This design was run with modified .lib files in place of the original ASAP7 PDK's. Gate delays, capacitances and power were changed (see the excerpt below), so these are not the results of the original ASAP7. The PDK's .lef, .gds and wire RC files are unchanged.

`src/rtl/tanh3slices_inv_pkg.sv`:
```
// Shared Q5.11 constants and segment decode for the 3-slice tanh PWL curve,
// common to the forward tanh block and its inverse.
package tanh3slices_inv_pkg;

  localparam int DATA_W = 16;
  localparam int COEF_W = 16;
  localparam int DIFF_W = 17;
  localparam int PROD_W = 34;
  localparam int FRAC_W = 11;
  localparam int STAGES = 3;

  // Knees of the curve in the tanh domain: tanh_pwl(+-1) and tanh_pwl(+-3).
  localparam logic signed [DATA_W-1:0] Y_KNEE   = 16'sd1560;
  localparam logic signed [DATA_W-1:0] Y_KNEE_N = -16'sd1560;
  localparam logic signed [DATA_W-1:0] Y_SAT    = 16'sd2038;
  localparam logic signed [DATA_W-1:0] Y_SAT_N  = -16'sd2038;

  localparam logic signed [DIFF_W-1:0] Y_OFS    = 17'sd1321;
  localparam logic signed [DIFF_W-1:0] Y_OFS_N  = -17'sd1321;

  // Reciprocal slopes: 1/0.76159 and 1/0.11673.
  localparam logic signed [COEF_W-1:0] K_INNER  = 16'sd2689;
  localparam logic signed [COEF_W-1:0] K_OUTER  = 16'sd17545;

  localparam logic signed [DATA_W-1:0] X_MAX    = 16'sd6144;
  localparam logic signed [DATA_W-1:0] X_MIN    = -16'sd6144;

  typedef enum logic [2:0] {
    SEG_INNER,
    SEG_UPPER,
    SEG_LOWER,
    SEG_SAT_HI,
    SEG_SAT_LO
  } seg_e;

  function automatic seg_e decode_seg(input logic signed [DATA_W-1:0] y);
    if (y > Y_SAT)    return SEG_SAT_HI;
    if (y < Y_SAT_N)  return SEG_SAT_LO;
    if (y >= Y_KNEE)  return SEG_UPPER;
    if (y <= Y_KNEE_N) return SEG_LOWER;
    return SEG_INNER;
  endfunction

endpackage

```
`src/rtl/tanh3slices_inv_lane.sv`:
```
// One lane of the inverse 3-slice tanh: decode, subtract/multiply, then
// shift/clamp/mux. All stages advance together on en.
module tanh3_inv_lane
  import tanh3slices_inv_pkg::*;
(
  input  logic                     clk,
  input  logic                     rst_n,
  input  logic                     en,
  input  logic signed [DATA_W-1:0] y,
  output logic signed [DATA_W-1:0] x,
  output logic                     oor
);

  function automatic logic signed [DATA_W-1:0] clamp_x(
    input logic signed [PROD_W-1:0] v
  );
    if (v > PROD_W'(X_MAX)) return X_MAX;
    if (v < PROD_W'(X_MIN)) return X_MIN;
    return v[DATA_W-1:0];
  endfunction

  seg_e                     seg_s1;
  logic signed [DIFF_W-1:0] off_s1;
  logic signed [COEF_W-1:0] coef_s1;

  always_comb begin
    seg_s1  = decode_seg(y);
    off_s1  = '0;
    coef_s1 = K_INNER;
    case (seg_s1)
      SEG_UPPER: begin off_s1 = Y_OFS;   coef_s1 = K_OUTER; end
      SEG_LOWER: begin off_s1 = Y_OFS_N; coef_s1 = K_OUTER; end
      default: ;
    endcase
  end

  // ---- S1 -> S2 boundary
  seg_e                     seg_p0;
  logic signed [DATA_W-1:0] y_p0;
  logic signed [DIFF_W-1:0] off_p0;
  logic signed [COEF_W-1:0] coef_p0;

  always_ff @(posedge clk) begin
    if (en) begin
      seg_p0  <= seg_s1;
      y_p0    <= y;
      off_p0  <= off_s1;
      coef_p0 <= coef_s1;
    end
  end

  logic signed [DIFF_W-1:0] diff_s2;
  logic signed [PROD_W-1:0] prod_s2;

  always_comb begin
    diff_s2 = $signed({y_p0[DATA_W-1], y_p0}) - off_p0;
    prod_s2 = PROD_W'(diff_s2) * PROD_W'(coef_p0);
  end

  // ---- S2 -> S3 boundary
  seg_e                     seg_p1;
  logic signed [PROD_W-1:0] prod_p1;

  always_ff @(posedge clk) begin
    if (en) begin
      seg_p1  <= seg_p0;
      prod_p1 <= prod_s2;
    end
  end

  logic signed [DATA_W-1:0] x_s3;
  logic                     oor_s3;

  always_comb begin
    x_s3   = clamp_x(prod_p1 >>> FRAC_W);
    oor_s3 = 1'b0;
    case (seg_p1)
      SEG_SAT_HI: begin x_s3 = X_MAX; oor_s3 = 1'b1; end
      SEG_SAT_LO: begin x_s3 = X_MIN; oor_s3 = 1'b1; end
      default: ;
    endcase
  end

  // ---- S3 output registers
  logic signed [DATA_W-1:0] x_p2;
  logic                     oor_p2;

  always_ff @(posedge clk or negedge rst_n) begin
    if (!rst_n) begin
      x_p2   <= '0;
      oor_p2 <= 1'b0;
    end else if (en) begin
      x_p2   <= x_s3;
      oor_p2 <= oor_s3;
    end
  end

  assign x   = x_p2;
  assign oor = oor_p2;

endmodule

```
`src/rtl/tanh3slices_inv.sv`:
```
// Two-lane inverse of the 3-slice tanh PWL with a valid/ready pipeline that
// stalls as a whole, plus a saturating out-of-range event counter.
module tanh3slices_inv
  import tanh3slices_inv_pkg::*;
#(
  parameter int CNT_W = 16
) (
  input  logic                     clk,
  input  logic                     rst_n,
  input  logic signed [DATA_W-1:0] y0_in,
  input  logic signed [DATA_W-1:0] y1_in,
  input  logic                     valid_in,
  output logic                     ready_out,
  output logic signed [DATA_W-1:0] x0_out,
  output logic signed [DATA_W-1:0] x1_out,
  output logic                     oor0_out,
  output logic                     oor1_out,
  output logic                     valid_out,
  input  logic                     ready_in,
  input  logic                     clr_cnt,
  output logic [CNT_W-1:0]         oor_count
);

  function automatic logic [CNT_W-1:0] sat_add(
    input logic [CNT_W-1:0] c,
    input logic [1:0]       inc
  );
    logic [CNT_W:0] s;
    s = {1'b0, c} + {{(CNT_W-1){1'b0}}, inc};
    return s[CNT_W] ? '1 : s[CNT_W-1:0];
  endfunction

  logic stall;
  logic en;
  logic hs_out;
  logic vld_p0, vld_p1, vld_p2;

  assign stall     = vld_p2 & ~ready_in;
  assign en        = ~stall;
  assign ready_out = ~stall;
  assign hs_out    = vld_p2 & ready_in;
  assign valid_out = vld_p2;

  // With en high, ready_out is high too, so valid_in alone marks a handshake.
  always_ff @(posedge clk or negedge rst_n) begin
    if (!rst_n) begin
      vld_p0 <= 1'b0;
      vld_p1 <= 1'b0;
      vld_p2 <= 1'b0;
    end else if (en) begin
      vld_p0 <= valid_in;
      vld_p1 <= vld_p0;
      vld_p2 <= vld_p1;
    end
  end

  tanh3_inv_lane u_lane0 (
    .clk   (clk),
    .rst_n (rst_n),
    .en    (en),
    .y     (y0_in),
    .x     (x0_out),
    .oor   (oor0_out)
  );

  tanh3_inv_lane u_lane1 (
    .clk   (clk),
    .rst_n (rst_n),
    .en    (en),
    .y     (y1_in),
    .x     (x1_out),
    .oor   (oor1_out)
  );

  logic [1:0] oor_inc;
  assign oor_inc = {1'b0, oor0_out} + {1'b0, oor1_out};

  always_ff @(posedge clk or negedge rst_n) begin
    if (!rst_n) begin
      oor_count <= '0;
    end else if (clr_cnt) begin
      oor_count <= '0;
    end else if (hs_out) begin
      oor_count <= sat_add(oor_count, oor_inc);
    end
  end

endmodule

```
`config.mk`:
```
export PLATFORM = asap7
export DESIGN_NAME = tanh3slices_inv
export DESIGN_NICKNAME = d
export VERILOG_FILES = /design/src/rtl/tanh3slices_inv_pkg.sv /design/src/rtl/tanh3slices_inv_lane.sv /design/src/rtl/tanh3slices_inv.sv
export SDC_FILE = /design/constraint.sdc
export NUM_CORES = 1
export LEC_CHECK = 0
export BUFFER_PORTS_ARGS = -buffer_cell BUFx3_ASAP7_75t_R
export CORE_UTILIZATION = 55
export CORNER = WC
export DETAILED_ROUTE_END_ITERATION = 6
export GPL_TIMING_DRIVEN = 0
export PLACE_DENSITY = 0.84
export SLEW_MARGIN = 20
export SYNTH_ARGS = -nofsm -noshare
export SYNTH_HDL_FRONTEND = slang
export SYNTH_SLANG_ARGS = --single-unit
export WC_NLDM_LIB_FILES = /design/modified/asap7sc7p5t_AO_RVT_SS_nldm_211120.lib /design/modified/asap7sc7p5t_INVBUF_RVT_SS_nldm_220122.lib /design/modified/asap7sc7p5t_OA_RVT_SS_nldm_211120.lib /design/modified/asap7sc7p5t_SIMPLE_RVT_SS_nldm_211120.lib /design/modified/asap7sc7p5t_SEQ_RVT_SS_nldm_220123.lib
```
`constraint.sdc`:
```
# times in ps, capacitances in fF
create_clock -name clk -period 2200 [get_ports clk]
set_clock_uncertainty 5 [all_clocks]
set_input_delay 110 -clock clk [delete_from_list [all_inputs] [get_ports clk]]
set_output_delay 110 -clock clk [all_outputs]
set_load 5 [all_outputs]
```
`asap7_excerpts/config.mk`:
```
# From asap7/config.mk (excerpt)
# The design's config.mk overrides what is set with ?=.
export DONT_USE_CELLS          = *x1p*_ASAP7* *xp*_ASAP7*
export DONT_USE_CELLS          += SDF* ICG*
export PLACE_DENSITY ?= 0.60
export MIN_ROUTING_LAYER       ?= M2
export MIN_CLK_ROUTING_LAYER   ?= M4
export MAX_ROUTING_LAYER       ?= M7
```
`asap7_excerpts/tech.lef`:
```
# From asap7/lef/asap7_tech_1x_201209.lef (excerpt)
LAYER M1
  TYPE ROUTING ;
  DIRECTION VERTICAL ;
  PITCH 0.036 ;
  WIDTH 0.018 ;
END M1
LAYER M2
  TYPE ROUTING ;
  DIRECTION HORIZONTAL ;
  WIDTH 0.018 ;
  PITCH 0.045 0.036 ;
END M2
LAYER M3
  TYPE ROUTING ;
  DIRECTION VERTICAL ;
  PITCH 0.036 ;
  WIDTH 0.018 ;
END M3
LAYER M4
  TYPE ROUTING ;
  DIRECTION HORIZONTAL ;
  PITCH 0.048 ;
  WIDTH 0.024 ;
END M4
LAYER M5
  TYPE ROUTING ;
  DIRECTION VERTICAL ;
  PITCH 0.048 ;
  WIDTH 0.024 ;
END M5
LAYER M6
  TYPE ROUTING ;
  DIRECTION HORIZONTAL ;
  PITCH 0.064 ;
  WIDTH 0.032 ;
END M6
LAYER M7
  TYPE ROUTING ;
  DIRECTION VERTICAL ;
  PITCH 0.064 ;
  WIDTH 0.032 ;
  TYPE ROUTING ;
  DIRECTION VERTICAL ;
END M7
# From asap7/lef/asap7sc7p5t_28_R_1x_220121a.lef (excerpt)
SITE asap7sc7p5t
  CLASS CORE ;
  SIZE 0.054 BY 0.270 ;
END asap7sc7p5t
```
`asap7_excerpts/setRC.tcl`:
```
# From asap7/setRC.tcl (excerpt)
# kohm/um and fF/um, for estimates until the routed wires are extracted.
set_layer_rc -layer M2 -resistance 4.62311E-02 -capacitance 1.84542E-01
set_layer_rc -layer M3 -resistance 3.63251E-02 -capacitance 1.53955E-01
set_layer_rc -layer M4 -resistance 2.03083E-02 -capacitance 1.89434E-01
set_layer_rc -layer M5 -resistance 1.93005E-02 -capacitance 1.71593E-01
set_layer_rc -layer M6 -resistance 1.18619E-02 -capacitance 1.76146E-01
set_layer_rc -layer M7 -resistance 1.25311E-02 -capacitance 1.47030E-01
set_wire_rc -signal -resistance 3.23151E-02 -capacitance 1.73323E-01
set_wire_rc -clock -resistance 5.13971E-02 -capacitance 1.44549E-01
```
`asap7_excerpts/modified/cells.lib`:
```
/* Modified .lib (not the original ASAP7 values) */
/* An excerpt, not the whole library; the values are the modified ones that the flow read. It holds,
   for a selection of cell families, the type with the most instances after synthesis of the first
   run. It also covers part of the worst setup path after layout of the first run. Some of that
   path's arcs have their delay table, with only the index points near the path's slews and loads.
   Where several tables fit an arc's edges, the slowest sets its delay; tables that set no delay on
   this path are left out. The other tables are samples, cut to their first index points. Units and
   nominal conditions, the same in each file, are given once. Other cells, attributes and tables are
   omitted. */
/* /design/modified/asap7sc7p5t_AO_RVT_SS_nldm_211120.lib (modified) */
library (asap7sc7p5t_AO_RVT_SS_nldm_211120) {
  delay_model : table_lookup;
  capacitive_load_unit (1,ff);
  leakage_power_unit : "1pW";
  time_unit : "1ps";
  voltage_unit : "1V";
  nom_voltage : 0.63;
  lu_table_template (delay_template_7x7_x1) {
    variable_1 : input_net_transition;
    variable_2 : total_output_net_capacitance;
  }
  cell (AO21x1_ASAP7_75t_R) {
    area : 0.08748;
    leakage_power () {
      value : 2249.75;
    }
    pin (Y) {
      direction : output;
      function : "(A1 * A2) + (B)";
      max_capacitance : 46.08;
    }
    pin (A1) {
      direction : input;
      capacitance : 0.488781;
    }
    pin (A2) {
      direction : input;
      capacitance : 0.501839;
    }
    pin (B) {
      direction : input;
      capacitance : 0.502684;
    }
  }
  cell (AO22x1_ASAP7_75t_R) {
    area : 0.13122;
    pin (Y) {
      direction : output;
      function : "(A1 * A2) + (B1 * B2)";
      max_capacitance : 46.08;
      timing () {
        related_pin : "B1";
        timing_sense : positive_unate;
        timing_type : combinational;
        when : "(!A1 * A2 * B2)";
        cell_rise (delay_template_7x7_x1) {
          index_1 ("10, 20, 40");
          index_2 ("1.44, 2.88, 5.76");
          values ( \
            "39.4998, 50.2903, 70.608", \
            "42.192, 52.9923, 73.3206", \
            "47.4166, 58.2495, 78.603" \
          );
        }
      }
    }
    pin (A1) {
      direction : input;
      capacitance : 0.330044;
    }
    pin (A2) {
      direction : input;
      capacitance : 0.361645;
    }
    pin (B1) {
      direction : input;
      capacitance : 0.35132;
    }
    pin (B2) {
      direction : input;
      capacitance : 0.375612;
    }
  }
}
/* /design/modified/asap7sc7p5t_INVBUF_RVT_SS_nldm_220122.lib (modified) */
library (asap7sc7p5t_INVBUF_RVT_SS_nldm_211120) {
  lu_table_template (delay_template_7x7_x1) {
    variable_1 : input_net_transition;
    variable_2 : total_output_net_capacitance;
  }
  cell (BUFx2_ASAP7_75t_R) {
    area : 0.0729;
    leakage_power () {
      value : 2055.63;
    }
    pin (Y) {
      direction : output;
      function : "A";
      max_capacitance : 92.16;
    }
    pin (A) {
      direction : input;
      capacitance : 0.55715;
    }
  }
  cell (BUFx3_ASAP7_75t_R) {
    area : 0.08748;
    pin (Y) {
      direction : output;
      function : "A";
      max_capacitance : 92.16;
      timing () {
        related_pin : "A";
        timing_sense : positive_unate;
        timing_type : combinational;
        cell_rise (delay_template_7x7_x1) {
          index_1 ("40, 80");
          index_2 ("5.76, 11.52");
          values ( \
            "62.0064, 79.7019", \
            "76.0536, 93.8843" \
          );
        }
      }
    }
    pin (A) {
      direction : input;
      capacitance : 0.646478;
    }
  }
  cell (INVx1_ASAP7_75t_R) {
    area : 0.04374;
    leakage_power () {
      value : 1089.02;
    }
    pin (Y) {
      direction : output;
      function : "!A";
      max_capacitance : 46.08;
    }
    pin (A) {
      direction : input;
      capacitance : 0.526677;
    }
  }
  cell (INVx2_ASAP7_75t_R) {
    area : 0.05832;
    pin (Y) {
      direction : output;
      function : "!A";
      max_capacitance : 92.16;
      timing () {
        related_pin : "A";
        timing_sense : negative_unate;
        timing_type : combinational;
        cell_rise (delay_template_7x7_x1) {
          index_1 ("40, 80, 160");
          index_2 ("2.88, 5.76, 11.52");
          values ( \
            "20.053, 27.8467, 41.9662", \
            "26.8351, 37.8095, 53.8508", \
            "35.5116, 50.785, 73.3869" \
          );
        }
      }
    }
    pin (A) {
      direction : input;
      capacitance : 1.00952;
    }
  }
}
/* /design/modified/asap7sc7p5t_OA_RVT_SS_nldm_211120.lib (modified) */
library (asap7sc7p5t_OA_RVT_SS_nldm_211120) {
  lu_table_template (delay_template_7x7_x1) {
    variable_1 : input_net_transition;
    variable_2 : total_output_net_capacitance;
  }
  cell (OA21x2_ASAP7_75t_R) {
    area : 0.10206;
    leakage_power () {
      value : 2171.24;
    }
    pin (Y) {
      direction : output;
      function : "(A1 * B) + (A2 * B)";
      max_capacitance : 92.16;
      timing () {
        related_pin : "A2";
        timing_sense : positive_unate;
        timing_type : combinational;
        cell_fall (delay_template_7x7_x1) {
          index_1 ("20, 40");
          index_2 ("1.44, 2.88");
          values ( \
            "48.6991, 55.1111", \
            "56.2035, 62.5834" \
          );
        }
      }
    }
    pin (A1) {
      direction : input;
      capacitance : 0.400144;
    }
    pin (A2) {
      direction : input;
      capacitance : 0.423481;
    }
    pin (B) {
      direction : input;
      capacitance : 0.414654;
    }
  }
}
/* /design/modified/asap7sc7p5t_SIMPLE_RVT_SS_nldm_211120.lib (modified) */
library (asap7sc7p5t_SIMPLE_RVT_SS_nldm_211120) {
  lu_table_template (delay_template_7x7_x1) {
    variable_1 : input_net_transition;
    variable_2 : total_output_net_capacitance;
  }
  power_lut_template (power_template_7x7_x1) {
    variable_1 : input_transition_time;
    variable_2 : total_output_net_capacitance;
  }
  cell (AND2x2_ASAP7_75t_R) {
    area : 0.08748;
    leakage_power () {
      value : 1739.01;
    }
    pin (Y) {
      direction : output;
      function : "(A * B)";
      max_capacitance : 92.16;
    }
    pin (A) {
      direction : input;
      capacitance : 0.429596;
    }
    pin (B) {
      direction : input;
      capacitance : 0.470772;
    }
  }
  cell (AND3x1_ASAP7_75t_R) {
    area : 0.08748;
    pin (Y) {
      direction : output;
      function : "(A * B * C)";
      max_capacitance : 46.08;
      timing () {
        related_pin : "A";
        timing_sense : positive_unate;
        timing_type : combinational;
        cell_fall (delay_template_7x7_x1) {
          index_1 ("10, 20, 40");
          index_2 ("0.72, 1.44");
          values ( \
            "16.6099, 19.5313", \
            "19.18, 22.174", \
            "23.6451, 26.7353" \
          );
        }
      }
    }
    pin (A) {
      direction : input;
      capacitance : 0.526721;
    }
    pin (B) {
      direction : input;
      capacitance : 0.490688;
    }
    pin (C) {
      direction : input;
      capacitance : 0.489929;
    }
  }
  cell (FAx1_ASAP7_75t_R) {
    area : 0.20412;
    leakage_power () {
      value : 3161.48;
    }
    pin (CON) {
      direction : output;
      function : "(!A * !B) + (!A * !CI) + (!B * !CI)";
      max_capacitance : 46.08;
      timing () {
        related_pin : "A";
        timing_sense : negative_unate;
        timing_type : combinational;
        when : "(!B * CI)";
        cell_fall (delay_template_7x7_x1) {
          index_1 ("40, 80, 160");
          index_2 ("1.44, 2.88");
          values ( \
            "39.5394, 53.108", \
            "49.4076, 64.326", \
            "64.1706, 81.957" \
          );
        }
      }
      internal_power () {
        related_pin : "CI";
        when : "(!A * B)";
        rise_power (power_template_7x7_x1) {
          index_1 ("5, 10");
          index_2 ("0.72, 1.44, 2.88");
          values ( \
            "0.223082, 0.223876, 0.224922", \
            "0.221722, 0.223094, 0.224401" \
          );
        }
      }
    }
    pin (SN) {
      direction : output;
      function : "(A * B * !CI) + (A * !B * CI) + (!A * B * CI) + (!A * !B * !CI)";
      max_capacitance : 46.08;
    }
    pin (A) {
      direction : input;
      capacitance : 2.00089;
    }
    pin (B) {
      direction : input;
      capacitance : 2.18933;
    }
    pin (CI) {
      direction : input;
      capacitance : 1.66136;
    }
  }
  cell (NAND2x1_ASAP7_75t_R) {
    area : 0.08748;
    leakage_power () {
      value : 1509.45;
    }
    pin (Y) {
      direction : output;
      function : "(!A) + (!B)";
      max_capacitance : 46.08;
      timing () {
        related_pin : "A";
        timing_sense : negative_unate;
        timing_type : combinational;
        cell_rise (delay_template_7x7_x1) {
          index_1 ("5, 10, 20");
          index_2 ("0.72, 1.44");
          values ( \
            "21.2856, 28.035", \
            "23.6237, 30.431", \
            "28.6543, 35.4203" \
          );
        }
      }
    }
    pin (A) {
      direction : input;
      capacitance : 0.989642;
    }
    pin (B) {
      direction : input;
      capacitance : 0.989155;
    }
  }
  cell (NOR2x1_ASAP7_75t_R) {
    area : 0.08748;
    leakage_power () {
      value : 1704.19;
    }
    pin (Y) {
      direction : output;
      function : "(!A * !B)";
      max_capacitance : 46.08;
    }
    pin (A) {
      direction : input;
      capacitance : 0.78037;
    }
    pin (B) {
      direction : input;
      capacitance : 0.793193;
    }
  }
  cell (NOR3x1_ASAP7_75t_R) {
    area : 0.16038;
    pin (Y) {
      direction : output;
      function : "(!A * !B * !C)";
      max_capacitance : 46.08;
      timing () {
        related_pin : "C";
        timing_sense : negative_unate;
        timing_type : combinational;
        cell_fall (delay_template_7x7_x1) {
          index_1 ("10, 20, 40");
          index_2 ("1.44, 2.88, 5.76");
          values ( \
            "23.9626, 32.2614, 48.3431", \
            "27.9309, 36.2411, 52.3131", \
            "36.4999, 44.8289, 60.4808" \
          );
        }
      }
    }
    pin (A) {
      direction : input;
      capacitance : 1.02642;
    }
    pin (B) {
      direction : input;
      capacitance : 0.994962;
    }
    pin (C) {
      direction : input;
      capacitance : 0.957513;
    }
  }
  cell (OR3x1_ASAP7_75t_R) {
    area : 0.08748;
    leakage_power () {
      value : 901.305;
    }
    pin (Y) {
      direction : output;
      function : "(A) + (B) + (C)";
      max_capacitance : 46.08;
    }
    pin (A) {
      direction : input;
      capacitance : 0.587622;
    }
    pin (B) {
      direction : input;
      capacitance : 0.546666;
    }
    pin (C) {
      direction : input;
      capacitance : 0.547224;
    }
  }
  cell (OR5x1_ASAP7_75t_R) {
    area : 0.11664;
    pin (Y) {
      direction : output;
      function : "(A) + (B) + (C) + (D) + (E)";
      max_capacitance : 46.08;
      timing () {
        related_pin : "E";
        timing_sense : positive_unate;
        timing_type : combinational;
        cell_fall (delay_template_7x7_x1) {
          index_1 ("20, 40");
          index_2 ("0.72, 1.44, 2.88");
          values ( \
            "56.7593, 62.2119, 70.8176", \
            "59.1335, 64.5832, 73.2117" \
          );
        }
      }
    }
    pin (A) {
      direction : input;
      capacitance : 0.516872;
    }
    pin (B) {
      direction : input;
      capacitance : 0.465171;
    }
    pin (C) {
      direction : input;
      capacitance : 0.463518;
    }
    pin (D) {
      direction : input;
      capacitance : 0.464887;
    }
    pin (E) {
      direction : input;
      capacitance : 0.504687;
    }
  }
  cell (TIEHIx1_ASAP7_75t_R) {
    area : 0.04374;
    leakage_power () {
      value : 1.44451;
    }
    pin (H) {
      direction : output;
      function : "1";
    }
  }
  cell (XNOR2x2_ASAP7_75t_R) {
    area : 0.16038;
    leakage_power () {
      value : 2886.36;
    }
    pin (Y) {
      direction : output;
      function : "(A * B) + (!A * !B)";
      max_capacitance : 92.16;
      internal_power () {
        related_pin : "B";
        when : "!A";
        rise_power (power_template_7x7_x1) {
          index_1 ("5, 10");
          index_2 ("1.44, 2.88");
          values ( \
            "0.394724, 0.400355", \
            "0.391112, 0.396625" \
          );
        }
      }
    }
    pin (A) {
      direction : input;
      capacitance : 0.784906;
    }
    pin (B) {
      direction : input;
      capacitance : 0.747148;
    }
  }
  cell (XOR2x2_ASAP7_75t_R) {
    area : 0.16038;
    pin (Y) {
      direction : output;
      function : "(A * !B) + (!A * B)";
      max_capacitance : 92.16;
      timing () {
        related_pin : "A";
        timing_sense : negative_unate;
        timing_type : combinational;
        when : "B";
        cell_rise (delay_template_7x7_x1) {
          index_1 ("10, 20, 40");
          index_2 ("5.76, 11.52");
          values ( \
            "61.5352, 79.5314", \
            "64.7124, 82.6524", \
            "70.4717, 88.4193" \
          );
        }
      }
    }
    pin (A) {
      direction : input;
      capacitance : 0.737112;
    }
    pin (B) {
      direction : input;
      capacitance : 0.784006;
    }
  }
}
/* /design/modified/asap7sc7p5t_SEQ_RVT_SS_nldm_220123.lib (modified) */
library (asap7sc7p5t_SEQ_RVT_SS_nldm_220123) {
  lu_table_template (delay_template_7x7) {
    variable_1 : input_net_transition;
    variable_2 : total_output_net_capacitance;
  }
  power_lut_template (passive_power_template_7x1) {
    variable_1 : input_transition_time;
  }
  cell (DFFHQNx1_ASAP7_75t_R) {
    area : 0.2916;
    leakage_power () {
      value : 3274.17;
    }
    pin (QN) {
      direction : output;
      function : "IQN";
      max_capacitance : 46.08;
      timing () {
        related_pin : "CLK";
        timing_sense : non_unate;
        timing_type : rising_edge;
        cell_fall (delay_template_7x7) {
          index_1 ("20, 40");
          index_2 ("5.76, 11.52, 23.04");
          values ( \
            "99.8873, 126.978, 176.677", \
            "105.833, 132.973, 182.627" \
          );
        }
      }
    }
    pin (CLK) {
      direction : input;
      capacitance : 0.41984;
      internal_power () {
        when : "(!D * !QN)";
        fall_power (passive_power_template_7x1) {
          index_1 ("5, 10, 20");
          values ( \
            "0.58218, 0.579467, 0.574182" \
          );
        }
      }
    }
    pin (D) {
      direction : input;
      capacitance : 0.493242;
    }
    ff (IQN,IQNN) {
      clocked_on : "CLK";
      next_state : "!D";
    }
  }
}
```
Results with the modified .lib:
; Word level (Yosys, flattened, before mapping)
; Index checks and enable logic that the tools add are counted.
[op_classes]
n_addsub = 4
n_mul = 2
n_lt_le_gt_ge = 12
n_eq_ne = 8
mux = 61
n_bitwise = 4
n_reduce_logical = 5
[ops]
columns = op, n
row1 = 2-to-1 mux 16 bit, 11
row2 = one-hot mux 17 bit (2 select lines), 2
row3 = multiplier 17 x 16 -> 33 bit, 2
row4 = one-hot mux 16 bit (2 select lines), 2
row5 = 2-to-1 mux 3 bit, 16
row6 = "greater-than comparator 22 x 14 -> 1 bit, second input constant", 2
row7 = "less-than comparator 22 x 14 -> 1 bit, second input constant", 2
row8 = subtractor 16 x 17 -> 17 bit, 2
row9 = ">= comparator 16 x 12 -> 1 bit, second input constant", 2
row10 = "greater-than comparator 16 x 12 -> 1 bit, second input constant", 2
row11 = "less-or-equal comparator 16 x 12 -> 1 bit, second input constant", 2
row12 = "less-than comparator 16 x 12 -> 1 bit, second input constant", 2
row13 = 2-to-1 mux 15 bit, 2
row14 = 2-to-1 mux 1 bit, 28
row15 = adder 16 x 2 -> 17 bit, 1
row16 = "equality test 3 x 2 -> 1 bit, second input constant", 4
row17 = OR reduction 2 bit, 4
row18 = "equality test 3 x 1 -> 1 bit, second input constant", 2
row19 = "equality test 3 bit, second input constant", 2
row20 = adder 1 x 1 -> 2 bit, 1
row21 = bitwise AND 1 bit, 2
row22 = inverter 1 bit, 2
row23 = nonzero test 2 bit, 1
[totals]
register_bits = 227
in_bits = 37
out_inout_bits = 52
word_cells = 116

; Depth between registers and ports, before layout
; Gate-level depths: netlist of the first run.
[logic_depth]
depth_word = 15
ltp_mapped = 35

; Hierarchy
; From an unflattened synthesis of the first run, not the netlist that was laid out.
[unflattened]
hier_cells = 2184
hier_area_um2 = 262.455
[by_module_without_submodules]
columns = module, instances, cells_per_inst, area_per_inst_um2, seq_area_each_um2
row1 = tanh3_inv_lane, 2, 1031, 122.924, 19.391
row2 = tanh3slices_inv, 1, 122, 16.607, 7.203

; Worst setup path before layout of the first run
; No wires, ideal clock.
[synth_timing]
path_kind = register to register
start = register u_lane0.off_p0[15]
end = register u_lane0.prod_p1[28]
t_arrival_ps = 1720.3
required_ps = 2169.6
path_slack_ps = 449.4
stages_incl_launch_ff = 31
n_path_buf = 1
period_less_slack_ps = 1750.6
path_cell_list = DFFHQNx1 -> INVx2 -> BUFx3 -> FAx1 -> INVx1 -> AO22x1 -> NOR3x1 -> OA221x2 -> OA21x2 -> XOR2x2 -> XOR2x2 -> FAx1 -> FAx1 -> FAx1 -> INVx1 -> FAx1 -> INVx1 -> FAx1 -> OA211x2 -> AO21x1 -> OR5x1 -> AND3x1 -> MAJx2 -> OAI21x1 -> MAJx2 -> MAJx2 -> MAJx2 -> OAI21x1 -> AO221x1 -> XOR2x2 -> AO21x1
[synth_via]
elab_chain_len = 2
[synth_lines]
columns = item, line_no
row1 = from (decl), tanh3slices_inv_lane.sv:40  ; logic signed [DIFF_W-1:0] off_p0;
row2 = from (signal assigned), tanh3slices_inv_lane.sv:47  ; off_p0 <= off_s1;
row3 = subtractor 16 x 17 -> 17 bit, tanh3slices_inv_lane.sv:56  ; diff_s2 = $signed({y_p0[DATA_W-1], y_p0}) - off_p0;
row4 = multiplier 17 x 16 -> 33 bit, tanh3slices_inv_lane.sv:57  ; prod_s2 = PROD_W'(diff_s2) * PROD_W'(coef_p0);
row5 = to (signal assigned), tanh3slices_inv_lane.sv:67  ; prod_p1 <= prod_s2;
row6 = to (decl), tanh3slices_inv_lane.sv:62  ; logic signed [PROD_W-1:0] prod_p1;
; No other way between the ends.
; A chain may end at the register's enable or synchronous reset.

; Final worst setup path of the first run
; Same ends and word-level chain as after synthesis.

; Use of the excerpt's cells after synthesis of the first run
[synth_cell_usage]
columns = cell, n, area_um2
row1 = INVx1, 358, 15.659
row2 = XNOR2x2, 173, 27.746
row3 = AND2x2, 168, 14.697
row4 = FAx1, 166, 33.884
row5 = AO21x1, 137, 11.985
row6 = NOR2x1, 126, 11.022
row7 = XOR2x2, 100, 16.038
row8 = DFFHQNx1, 94, 27.410
row9 = NAND2x1, 94, 8.223
row10 = OR3x1, 89, 7.786
row11 = BUFx2, 85, 6.196
row12 = OA21x2, 83, 8.471
row13 = AND3x1, 73, 6.386
row14 = AO22x1, 16, 2.100
row15 = BUFx3, 13, 1.137
row16 = OR5x1, 12, 1.400
row17 = NOR3x1, 4, 0.642
row18 = INVx2, 3, 0.175
row19 = TIEHIx1, 1, 0.044
row20 = types not in the excerpt (31), 407, 63.919
row21 = all cells, 2202, 264.919

; Cell delays on the worst setup path of the routed design of the first run
; Loads are pin plus wire capacitance. Wire resistance can move a delay away from a plain table lookup.
[layout_launch]
path_kind = register to register
launch_clk_at_ps = 176.1
[layout_path_arcs]
columns = cell, pins, edge_in_out, input_wire_delay_ps, in_slew_ps, load_cap_fF, arc_delay_ps, t_out_ps
row1 = DFFHQNx1, CLK -> QN, rise -> fall, 0.0, 28.0, 9.14, 117.5, 293.6
row2 = INVx2, A -> Y, fall -> rise, 1.6, 103.9, 7.77, 47.7, 342.8
row3 = BUFx3, A -> Y, rise -> rise, 0.6, 62.6, 9.76, 81.4, 424.8
row4 = FAx1, A -> CON, rise -> fall, 0.4, 76.8, 2.48, 59.2, 484.5
row5 = INVx1, A -> Y, fall -> rise, 0.3, 80.3, 1.71, 29.7, 514.5
row6 = AO22x1, B1 -> Y, rise -> rise, 0.1, 35.9, 1.66, 48.0, 562.5
row7 = NOR3x1, C -> Y, rise -> fall, 0.1, 37.1, 1.84, 37.5, 600.2
row8 = OA221x2, B2 -> Y, fall -> fall, 0.2, 40.2, 0.52, 66.3, 666.7
row9 = OA21x2, A2 -> Y, fall -> fall, 0.0, 20.1, 2.36, 52.8, 719.5
row10 = XOR2x2, A -> Y, fall -> rise, 0.1, 27.3, 6.35, 67.7, 787.4
row11 = XOR2x2, A -> Y, rise -> fall, 2.1, 52.8, 1.69, 48.9, 838.4
row12 = FAx1, CI -> SN, fall -> fall, 0.1, 18.9, 2.28, 113.7, 952.1
row13 = [10 not listed], --, --, --, --, --, --, --
row14 = AO21x1, B -> Y, fall -> fall, 0.1, 30.7, 2.09, 49.2, 1655.8
row15 = OR5x1, E -> Y, fall -> fall, 0.2, 35.9, 0.82, 59.4, 1715.3
row16 = AND3x1, A -> Y, fall -> fall, 0.1, 22.0, 1.18, 21.5, 1736.9
row17 = MAJx2, C -> Y, fall -> fall, 0.1, 12.9, 0.95, 44.1, 1781.1
row18 = OAI21x1, B -> Y, fall -> rise, 0.1, 19.1, 2.26, 22.3, 1803.5
row19 = MAJx2, C -> Y, rise -> rise, 0.3, 54.0, 1.10, 47.0, 1850.8
row20 = MAJx2, C -> Y, rise -> rise, 0.1, 23.4, 2.16, 43.6, 1894.5
row21 = MAJx2, C -> Y, rise -> rise, 0.2, 29.9, 1.95, 44.6, 1939.3
row22 = OAI21x1, A2 -> Y, rise -> fall, 0.2, 29.1, 1.42, 24.4, 1963.9
row23 = AO221x1, B1 -> Y, fall -> fall, 0.1, 27.9, 0.96, 52.6, 2016.6
row24 = XOR2x2, B -> Y, fall -> rise, 0.1, 23.7, 1.10, 49.9, 2066.6
row25 = AO21x1, A2 -> Y, rise -> rise, 0.1, 16.4, 0.67, 29.8, 2096.5
[layout_path_end]
t_arrival_ps = 2096.6
required_ps = 2344.2
path_slack_ps = 247.6

Results with the modified .lib:
==> results of run 1 <==
-- cell type report --
type / count / area [sq um]
Multi-Input combinational cell: 1588 / 194
Fill cell: 2238 / 181
Sequential cell: 143 / 46.0
Inverter: 361 / 15.8
Timing Repair Buffer: 139 / 11.8
Buffer: 109 / 9.14
Clock buffer: 23 / 6.71
Tap cell: 160 / 4.67
Tie cell: 49 / 2.14
Clock inverter: 9 / 0.933
-- registers in the layout (all words and copies together), names as in the netlist, 2 cells and up --
| signal | count |
|---|---|
| u_lane0.prod_p1 | 20 |
| u_lane1.seg_p1 | 3 |
| u_lane0.x | 14 |
| u_lane0.y_p0 | 16 |
| u_lane1.coef_p0 | 2 |
| u_lane1.seg_p0 | 3 |
| u_lane0.seg_p0 | 3 |
| u_lane1.y_p0 | 16 |
| u_lane1.x | 14 |
| u_lane0.coef_p0 | 2 |
| oor_count | 16 |
| u_lane1.off_p0 | 3 |
| u_lane1.prod_p1 | 20 |
| u_lane0.seg_p1 | 3 |
| u_lane0.off_p0 | 3 |
-- final timing paths --
path | from | end | slack [ps] | depth (start not counted)
min in group asynchronous | rst_n | u_lane0.x[6]$_DFFE_PN0N_ | 20 | 3
setup / recovery | u_lane0.off_p0[15]$_SDFFCE_PN0N_ | u_lane0.prod_p1[28]$_DFFE_PN_ | 248 | 30
hold reg to reg | u_lane0.prod_p1[13]$_DFFE_PN_ | u_lane0.x[2]$_DFFE_PN0N_ | 59 | 1
hold / removal | valid_in | vld_p0$_DFFE_PN0N_ | 9 | 3
max in group asynchronous | rst_n | u_lane1.x[9]$_DFFE_PN0N_ | 1984 | 5
setup reg to reg | u_lane0.off_p0[15]$_SDFFCE_PN0N_ | u_lane0.prod_p1[28]$_DFFE_PN_ | 248 | 30
-- worst register-to-register path, delay by kind of cell (launching register included) --
kind | cells | stage delay (ps)
simple gates | 3 | 119
flops | 1 | 117
fa+ha+maj | 10 | 855
xor+xnor | 3 | 169
compound gates | 9 | 447
buf+inv | 5 | 214
-- per-layer routing --
layer / global-route usage / vias to the layer above / routed length (microns)
M7: 0 / - / 0
M3: 0.239 / 1336 / 2770
M4: 0.0346 / 74 / 748
M6: 0 / 0 / 6
M2: 0.269 / 10700 / 1880
M5: 0.0154 / 4 / 66
M1: - / 7140 / -
-- layout by cell type (no fill, tap or decap), drive strengths merged, types with 73 or more instances in the layout --
| cell | count |
|---|---|
| AND2 | 168 |
| AND3 | 73 |
| AO21 | 138 |
| BUF | 271 |
| DFFHQN | 94 |
| FA | 166 |
| INV | 369 |
| NAND2 | 94 |
| NOR2 | 128 |
| OA21 | 83 |
| OR3 | 89 |
| XNOR2 | 177 |
| XOR2 | 100 |
-- cell families (layout without fill, tap and decap cells) --
family | count (synthesis) | count (layout) | share of synthesized area
and+or+nand+nor | 685 | 685 | 0.233
buffers and inverters | 470 | 641 | 0.0943
AOI/OAI and AO/OA | 422 | 422 | 0.184
xor gates and xnor gates | 277 | 277 | 0.168
adders and majority gates | 204 | 204 | 0.147
DFF | 143 | 143 | 0.174
other | 1 | 49 | 0.000165
-- stage by stage --
step	util	hold slack (ps)	worst slack (ps)	area, sq um
after floorplan	-	60.5	449	267
after global placement	0.591	67.9	301	279
after detailed placement	0.592	68.0	275	280
after CTS	0.614	3.32	266	290
after global routing	0.616	3.81	199	291
final	0.616	8.88	248	291
-- repair_timing --
item	CTS	global route
endpoints found under the hold margin	51	10
endpoints found under the setup margin	0	0
hold buffers	36	1
==> summary.txt, run 1 <==
STA
  • Minimum clock period: 1952 ps
  • Slew Limit Fails: 0
  • Fin crit share: 0.887
  • Final setup viols: 0
  • Hold violation total from the final report: 0
  • Worst-Margin Slew: 242 ps
  • RSZ-0062 raised after global routing: no
  • Slew HR: 0.243
  • Fmax: 0.512 GHz
  • Setup_tns: 0 ps

Synth
  • Syn Area/Cell: 0.120 sq um
  • Synth top area cells: FAx1, XNOR2x2, DFFHQNx1, DFFASRHQNx1, XOR2x2
  • Leading area contributor after synthesis: FAx1
  • Most common cell in the synthesized netlist: INVx1
  • Netlist Area Pre-Place: 265 sq um
  • Seq cells post-synth: 143
  • Syn. warnings: 1
  • Synth top cells by count: INVx1, XNOR2x2, AND2x2
  • Yosys cell types: 50
  • Commonest register cell after synthesis: DFFHQNx1
  • Seq/Total Area, Yosys: 0.174
  • Async set-or-reset flop fraction in the synthesized netlist: 0.343
  • Area fraction of the dominant cell type after synthesis: 0.128
  • Synth Instances: 2,202

Clock network
  • TritonCTS Buffers: 17
  • Later-pin clock latency in the skew report: 178 ps
  • CTS max path bufs: 2
  • H-tree depth: 4
  • CTS tree: done
  • CTS Root Cell: BUFx8
  • CTS sink cnt: 143
  • Clk pin slew, worst setup/hold paths: 28 ps
  • # Post-CTS Setup Buffers: 0
  • Post-CTS resize count: 0

GRT
  • Largest net degree at the start of global routing: 50
  • Grt ovf: 0
  • Overall routing resource usage: 0.115
  • Vias in the first global route: 17.9k
  • First-pass GRT wire length: 8.83 mm

Detailed routing
  • Drt total wl: 5.47 mm
  • Pre-antenna DRT Iters: 4
  • DR DRC count: 0
  • Drt via density: 7.44
  • Vias: 19.2k
  • Drt first-iter violations: 470
  • Antenna-violating nets left: 0
  • Wire length per cell: 2.12 microns

Critical path
  • Crit-path leading delay family: adder cells
  • Slowest stage delay, CP: 198 ps
  • Endpoint type of the worst setup path: register
  • WP buf/inv: 5
  • Crit path kind: register to register
  • Slowest-stage cell, CP: FAx1
  • CP arrival: 2097 ps
  • Startpoint Class: register
  • Data required, critical path: 2344 ps
  • CP most frequent cell: FAx1
  • Top fanout value on the critical path: 10

Floorplanning
  • Starting Density: 0.561
  • Rows: 80
  • Io pins: 89
  • DIE WIDTH: 23.9 microns
  • Vert. Die Dim: 23.9 microns
  • Full die area: 573 sq um
  • CORE AREA: 472 sq um

Hold path
  • Hold Crit Class: input pin to register

Run status
  • Status: completed

Place
  • GPL Wtd Cong: 0.628
  • Cell Count Post-Placement: 2,504
  • Post-DP HPWL: 4.63 mm
  • Port bufs: 88

Final layout
  • Layout Nets: 2,611
  • Final Instance Count excl. Fillers: 2,581
  • Fraction of final layout cells with drive strength greater than 1: 0.400
  • Area delta synth->final: 9.87%
  • N_diodes: 0

Flow run
  • Max cap viols: 0
Power of run 1 is not shown: default switching activity piles up to over one toggle a cycle in this logic, so the estimate is an artifact.
==> inputs of run 2 (changes only) <==
--- a/config.mk
+++ b/config.mk
@@ -5,6 +5,7 @@
 export SDC_FILE = /design/constraint.sdc
 export NUM_CORES = 1
 export LEC_CHECK = 0
+export ABC_AREA = 1
 export BUFFER_PORTS_ARGS = -buffer_cell BUFx3_ASAP7_75t_R
 export CORE_UTILIZATION = 55
 export CORNER = WC
Results with the modified .lib:
==> run 2 against run 1 <==
  * Fmax grew 8.0%
  * Synthesized cell count rose by 2.6%
  * Sequential cell count unchanged
  * Final cell count up 1.9%
  * First-iteration DRC count decreased by 4.3%
==> summary.txt, run 2 <==
Run status
  • Status: completed

STA
  • Final Worst Setup Slack: 393 ps (+145 ps)
  • Hold violation total from the final report: 0 (unchanged)
  • Worst-Margin Slew: 236 ps (-5.90 ps)
  • RSZ-0062 raised after global routing: no
  • Minimum clock period: 1807 ps (-145 ps)
  • Fmax: 0.553 GHz (+8.0%)
  • Slew Limit Fails: 0 (unchanged)
  • Fin crit share: 0.821 (-0.0660)
  • Setup_tns: 0 ps (unchanged)
  • Final setup viols: 0 (unchanged)
  • Slew HR: 0.262 (+0.0184)

Clock network
  • CTS sink cnt: 143 (unchanged)
  • Post-CTS Hold Fix Bufs: 35 (-2.8%)
  • Clk pin slew, worst setup/hold paths: 30 ps (+2 ps)
  • CTS tree: done
  • Post-CTS resize count: 0 (unchanged)
  • CTS Root Cell: BUFx8
  • # Post-CTS Setup Buffers: 0 (unchanged)
  • CTS max path bufs: 2 (unchanged)
  • H-tree depth: 4 (unchanged)
  • TritonCTS Buffers: 17 (unchanged)
  • Later-pin clock latency in the skew report: 178 ps (about the same)

Critical path
  • CP arrival: 1953 ps (-143 ps)
  • WP buf/inv: 12 (+7)
  • Crit-path leading delay family: adder cells
  • Crit path kind: register to register
  • Endpoint type of the worst setup path: register
  • Slowest-stage cell, CP: FAx1
  • Slowest stage delay, CP: 160 ps (-38 ps)
  • Top fanout value on the critical path: 10 (unchanged)
  • Startpoint Class: register
  • Data required, critical path: 2346 ps (+2 ps)

Place
  • GPL Wtd Cong: 0.621 (-1.1%)
  • Pre-CTS setup slack: 413 ps (+138 ps)
  • Port bufs: 88 (unchanged)
  • Post-DP HPWL: 4.54 mm (-1.8%)

Floorplanning
  • Full die area: 561 sq um (-2.2%)
  • Starting Density: 0.553 (-0.00778)
  • Vert. Die Dim: 23.7 microns (-1.1%)
  • Io pins: 89 (unchanged)
  • Rows: 80 (unchanged)
  • CORE AREA: 468 sq um (-0.99%)
  • DIE WIDTH: 23.7 microns (-1.1%)

Final layout
  • Sequential cell area: 46.0 sq um (unchanged)
  • Most common cell after layout, fill and taps aside: INVx1
  • Most frequent cells in the layout: INVx1, AND2x2, XOR2x2
  • Fillers: 2,224 (-0.63%)
  • Biggest regs: u_lane0.prod_p1 x20, u_lane1.prod_p1 x20
  • Fraction of final layout cells with drive strength greater than 1: 0.352 (-0.0475)
  • Multi-input combinational cell area: 186 sq um (-4.1%)
  • Area delta synth->final: 9.73%
  • N_diodes: 0 (unchanged)
  • Layout Nets: 2,659 (+1.8%)

Synth
  • Syn Area/Cell: 0.114 sq um (-4.9%)
  • Synth Instances: 2,260 (+2.6%)
  • Yosys cell types: 39 (-22%)
  • Area fraction of the dominant cell type after synthesis: 0.134 (+0.00602)
  • Async set-or-reset flop fraction in the synthesized netlist: 0.343 (unchanged)
  • Commonest register cell after synthesis: DFFHQNx1
  • Synth top area cells: XOR2x2, FAx1, DFFHQNx1, AND2x2, INVx1
  • Syn. warnings: 1 (unchanged)
  • Synth top cells by count: INVx1, AND2x2, XOR2x2
  • Netlist Area Pre-Place: 259 sq um (-2.4%)
  • Leading area contributor after synthesis: XOR2x2
  • Seq cells post-synth: 143 (unchanged)
  • Most common cell in the synthesized netlist: INVx1
  • Seq/Total Area, Yosys: 0.178 (+0.00420)

Detailed routing
  • Drt total wl: 5.32 mm (-2.8%)
  • Vias: 18.8k (-2.2%)
  • Wire length on M3: 2.71 mm (-2.0%)
  • Pre-antenna DRT Iters: 4 (unchanged)
  • Drt first-iter violations: 450 (-4.3%)
  • Antenna-violating nets left: 0 (unchanged)
  • Drt via density: 7.14 (-4.0%)
  • DR DRC count: 0 (unchanged)
  • M4 wire length: 710 microns (-5.1%)
  • Wire length per cell: 2.02 microns (-4.6%)
  • WL M2: 1.82 mm (-3.3%)

GRT
  • Largest net degree at the start of global routing: 50 (unchanged)
  • Vias in the first global route: 17.8k (-0.95%)
  • Overall routing resource usage: 0.117 (+0.00230)
  • First-pass GRT wire length: 8.69 mm (-1.7%)
  • Grt ovf: 0 (unchanged)

Hold path
  • Hold Crit Class: input pin to async pin

Flow run
  • Max cap viols: 0 (unchanged)
-- run 2: cell count changes in the layout (fill, tap and decap cells not counted), moves of 45 or more --
cell,previous run,this run
AND3x1,73,199
XOR2x2,100,216
XNOR2x2,173,75
AND2x2,168,264
INVx1,360,453
NAND2x1,94,25
OR3x1,89,37
OR2x2,60,12
OA21x2,83,38
-- run 2: cell families after synthesis --
logic type | share of synthesized area
buf+inv | 0.103
xor+xnor | 0.183
fa+ha+maj | 0.134
flops | 0.178
simple gates | 0.251
compound gates | 0.151
other cells | 0.000169
-- run 2: final timing paths --
path,from,endpoint,slack (ps),cells after the start
min,rst_n,oor_count[9]$_DFFE_PN0P_,12,3
max,u_lane0.off_p0[15]$_SDFFCE_PN0N_,u_lane0.prod_p1[28]$_DFFE_PN_,393,35
min in group clk,y1_in[8],u_lane1.y_p0[8]$_DFFE_PN_,14,3
max reg2reg,u_lane0.off_p0[15]$_SDFFCE_PN0N_,u_lane0.prod_p1[28]$_DFFE_PN_,393,35
max in group asynchronous,rst_n,u_lane0.x[14]$_DFFE_PN0N_,2003,5
min reg2reg,oor_count[4]$_DFFE_PN0P_,oor_count[4]$_DFFE_PN0P_,70,1
-- run 2: tightest hold or removal path, cell delays in order --
cell   delay (ps)
BUFx2          26
BUFx2          34
BUFx4          59
-- run 2: cell type report --
type | instances | area share
Buffer | 89 | 0.0237
Clock buffer | 19 | 0.0201
Clock inverter | 13 | 0.00570
Inverter | 454 | 0.0702
Multi-Input combinational cell | 1573 | 0.655
Sequential cell | 143 | 0.162
Tap cell | 160 | 0.0164
Tie cell | 49 | 0.00755
Timing Repair Buffer | 129 | 0.0390
-- run 2: layer usage --
layer  vias up  GRT usage  part of all wire
M4          86     0.0262              0.13
M5           4     0.0130             0.013
M1        7011          -                 -
M7           -          0                 0
M3        1316      0.249              0.51
M2       10400      0.279              0.34
M6           0          0           0.00075
-- run 2: through the flow --
| step | cells | instance area, sq um | hold WS, ps | util |
|---|---|---|---|---|
| after floorplan | 2308 | 261 | 63.5 | - |
| after global placement | 2556 | 273 | 67.7 | 0.584 |
| after detailed placement | 2559 | 273 | 69.1 | 0.584 |
| after CTS | 2626 | 283 | 12.1 | 0.606 |
| after global routing | 2629 | 284 | 8.65 | 0.607 |
| final | 2629 | 284 | 12.3 | 0.607 |
Power of run 2 is left out for the same reason.
==> inputs of run 3 (changes only) <==
--- a/config.mk
+++ b/config.mk
@@ -11,7 +11,7 @@
 export CORNER = WC
 export DETAILED_ROUTE_END_ITERATION = 6
 export GPL_TIMING_DRIVEN = 0
-export PLACE_DENSITY = 0.84
+export PLACE_DENSITY = 0.86
 export SLEW_MARGIN = 20
 export SYNTH_ARGS = -nofsm -noshare
 export SYNTH_HDL_FRONTEND = slang
==> constraint.sdc (replaced) <==
# times in ps, capacitances in fF
create_clock -name clk -period 1620 [get_ports clk]
set_clock_uncertainty 5 [all_clocks]
set_input_delay 81 -clock clk [delete_from_list [all_inputs] [get_ports clk]]
set_output_delay 81 -clock clk [all_outputs]
set_load 5 [all_outputs]
Results with the modified .lib:
==> run 3 against run 2 <==
  * Final cell count grew 2.5%
  * Sequential share of layout area shrank 0.35 points
  * Worst setup slack lost 350 ps
  * Core utilization grew 1.4 points
  * Critical endpoint unchanged
==> summary.txt, run 3 (synthesized netlist as in run 2, its figures left out) <==
Critical path
  • Critical path startpoint: u_lane0.off_p0[15]$_SDFFCE_PN0N_
  • Crit path kind: register to register
  • Worst r2r src: u_lane0.off_p0[15]$_SDFFCE_PN0N_
  • Top fanout value on the critical path: 7 (-3)
  • Slowest stage delay, CP: 152 ps (-8 ps)
  • FF-to-FF path depth: 31 (-11%)
  • CP arrival: 1723 ps (-230 ps)
  • Slowest-stage cell, CP: FAx1
  • FF-to-FF End: u_lane0.prod_p1[28]$_DFFE_PN_
  • Endpoint type of the worst setup path: register
  • Setup slack, reg-to-reg: 43 ps (-350 ps)
  • Data required, critical path: 1766 ps (-580 ps)
  • Startpoint Class: register

STA
  • Worst-Margin Slew: 155 ps (-80.9 ps)
  • Fin crit share: 0.973 (+0.152)
  • Hold violation total from the final report: 0 (unchanged)
  • Slew HR: 0.515 (+0.253)
  • RSZ-0062 raised after global routing: yes
  • Minimum clock period: 1577 ps (-230 ps)
  • Final setup viols: 0 (unchanged)
  • Fmax: 0.634 GHz (+15%)
  • Slew Limit Fails: 0 (unchanged)

Detailed routing
  • Wire length per cell: 2.04 microns (+0.69%)
  • DR DRC count: 0 (unchanged)
  • Drt first-iter violations: 442 (-1.8%)
  • Pre-antenna DRT Iters: 4 (unchanged)
  • M4 wire length: 760 microns (+7.0%)
  • Drt total wl: 5.49 mm (+3.3%)
  • Wire length on M3: 2.84 mm (+4.6%)
  • Drt via density: 7.16 (+0.26%)
  • Vias: 19.3k (+2.8%)
  • WL M2: 1.80 mm (-0.88%)
  • Antenna-violating nets left: 0 (unchanged)

Place
  • GPL Wtd Cong: 0.625 (+0.61%)
  • Port bufs: 88 (unchanged)
  • Post-DP Area: 273 sq um (unchanged)
  • Post-DP HPWL: 4.53 mm (-0.39%)

GRT
  • Grt ovf: 0 (unchanged)
  • Global-route M2 utilization: 0.280 (+0.000756)
  • Gr busiest metal: M2
  • First-pass GRT wire length: 8.83 mm (+1.7%)
  • Vias in the first global route: 18.1k (+1.7%)
  • M4 GRT Util: 0.0279 (+0.00166)
  • Largest net degree at the start of global routing: 50 (unchanged)
  • Overall routing resource usage: 0.119 (+0.00173)
  • M3 Track Usage GR: 0.253 (+0.00413)

Final layout
  • N_diodes: 0 (unchanged)
  • Layout Nets: 2,726 (+2.5%)
  • Area delta synth->final: 12.2%
  • Biggest regs: u_lane0.prod_p1 x20, u_lane1.prod_p1 x20
  • Most common cell after layout, fill and taps aside: INVx1
  • Most frequent cells in the layout: INVx1, AND2x2, XOR2x2
  • Final instance area: 290 sq um (+2.2%)
  • Fraction of final layout cells with drive strength greater than 1: 0.372 (+0.0199)
  • Fillers: 2,010 (-9.6%)
  • Final core occ: 0.620 (+0.0136)

Hold path
  • Hold path depth: 4
  • Hold Crit Class: input pin to register
  • HP Start: y1_in[15]
  • Hold Path Sink: u_lane1.y_p0[15]$_DFFE_PN_

Clock network
  • H-tree depth: 4 (unchanged)
  • CTS Root Cell: BUFx8
  • CTS tree: done
  • TritonCTS Buffers: 17 (unchanged)
  • CTS sink cnt: 143 (unchanged)
  • CTS max path bufs: 2 (unchanged)
  • Later-pin clock latency in the skew report: 177 ps (about the same)
  • Clk pin slew, worst setup/hold paths: 29 ps (about the same)

Floorplanning
  • Io pins: 89 (unchanged)
  • CORE AREA: 468 sq um (unchanged)
  • Full die area: 561 sq um (unchanged)
  • DIE WIDTH: 23.7 microns (unchanged)
  • Vert. Die Dim: 23.7 microns (unchanged)
  • Starting Density: 0.553 (unchanged)
  • Rows: 80 (unchanged)

Run status
  • Status: completed

Flow run
  • Max cap viols: 0 (unchanged)
[run 3: through the flow]
step           hold WS (ps)  setup WS [ps]  TNS [ps]  instances
6_report               5.86           43.3         0       2696
3_5_place_dp           68.1           -178      -665       2559
3_3_place_gp           67.6          -75.9     -93.6       2556
2_1_floorplan          51.4           90.6         0       2308
5_1_grt                4.09          -4.90     -8.14       2696
4_1_cts               0.300          -34.6     -34.6       2667
[run 3: area by class of cell]
| class | instances | area [sq um] | share of cell area |
|---|---|---|---|
| well taps | 160 | 4.67 | 0.0161 |
| repair buffers | 198 | 16.4 | 0.0565 |
| clock buffers | 21 | 6.18 | 0.0213 |
| tie cells | 49 | 2.14 | 0.00739 |
| plain buffers | 87 | 6.85 | 0.0236 |
| inverters | 454 | 20.0 | 0.0688 |
| multi-input cells | 1573 | 186 | 0.642 |
| flip-flops and latches | 143 | 46.0 | 0.158 |
| clock inverters | 11 | 1.63 | 0.00563 |
[run 3: how the worst max path moves through the flow]
stage	endpoint	slack, ps	cells after the start
floorplan	u_lane0.prod_p1[28]$_DFFE_PN_	91	31
global placement	u_lane0.prod_p1[28]$_DFFE_PN_	-76	32
detailed placement	u_lane0.prod_p1[28]$_DFFE_PN_	-178	35
CTS	u_lane0.prod_p1[28]$_DFFE_PN_	-35	33
global route	u_lane0.prod_p1[28]$_DFFE_PN_	-5	33
finish	u_lane0.prod_p1[28]$_DFFE_PN_	43	31
[run 3: timing repair]
action	CTS	global route
gates cloned	0	0
endpoints found under the setup margin	8	8
gates resized for setup	5	22
hold buffers	67	2
hold endpoints to repair	91	11
pin swaps	10	33
setup buffers	10	28
[run 3: routing by layer]
metal / part of all wire / vias up
M1: - / 7147
M2: 0.33 / 10500
M3: 0.52 / 1500
M4: 0.14 / 109
M5: 0.015 / 6
M6: 0.00018 / 0
M7: 0 / -
[run 3: worst max-delay path, delay by kind of cell, from the launching register on]
kind            cells  cell delay (ps)
buf+inv             8              274
flops               1               98
xor+xnor            4              186
fa+ha+maj           5              502
simple gates        5              142
compound gates      9              339
Power of run 3 is left out for the same reason.
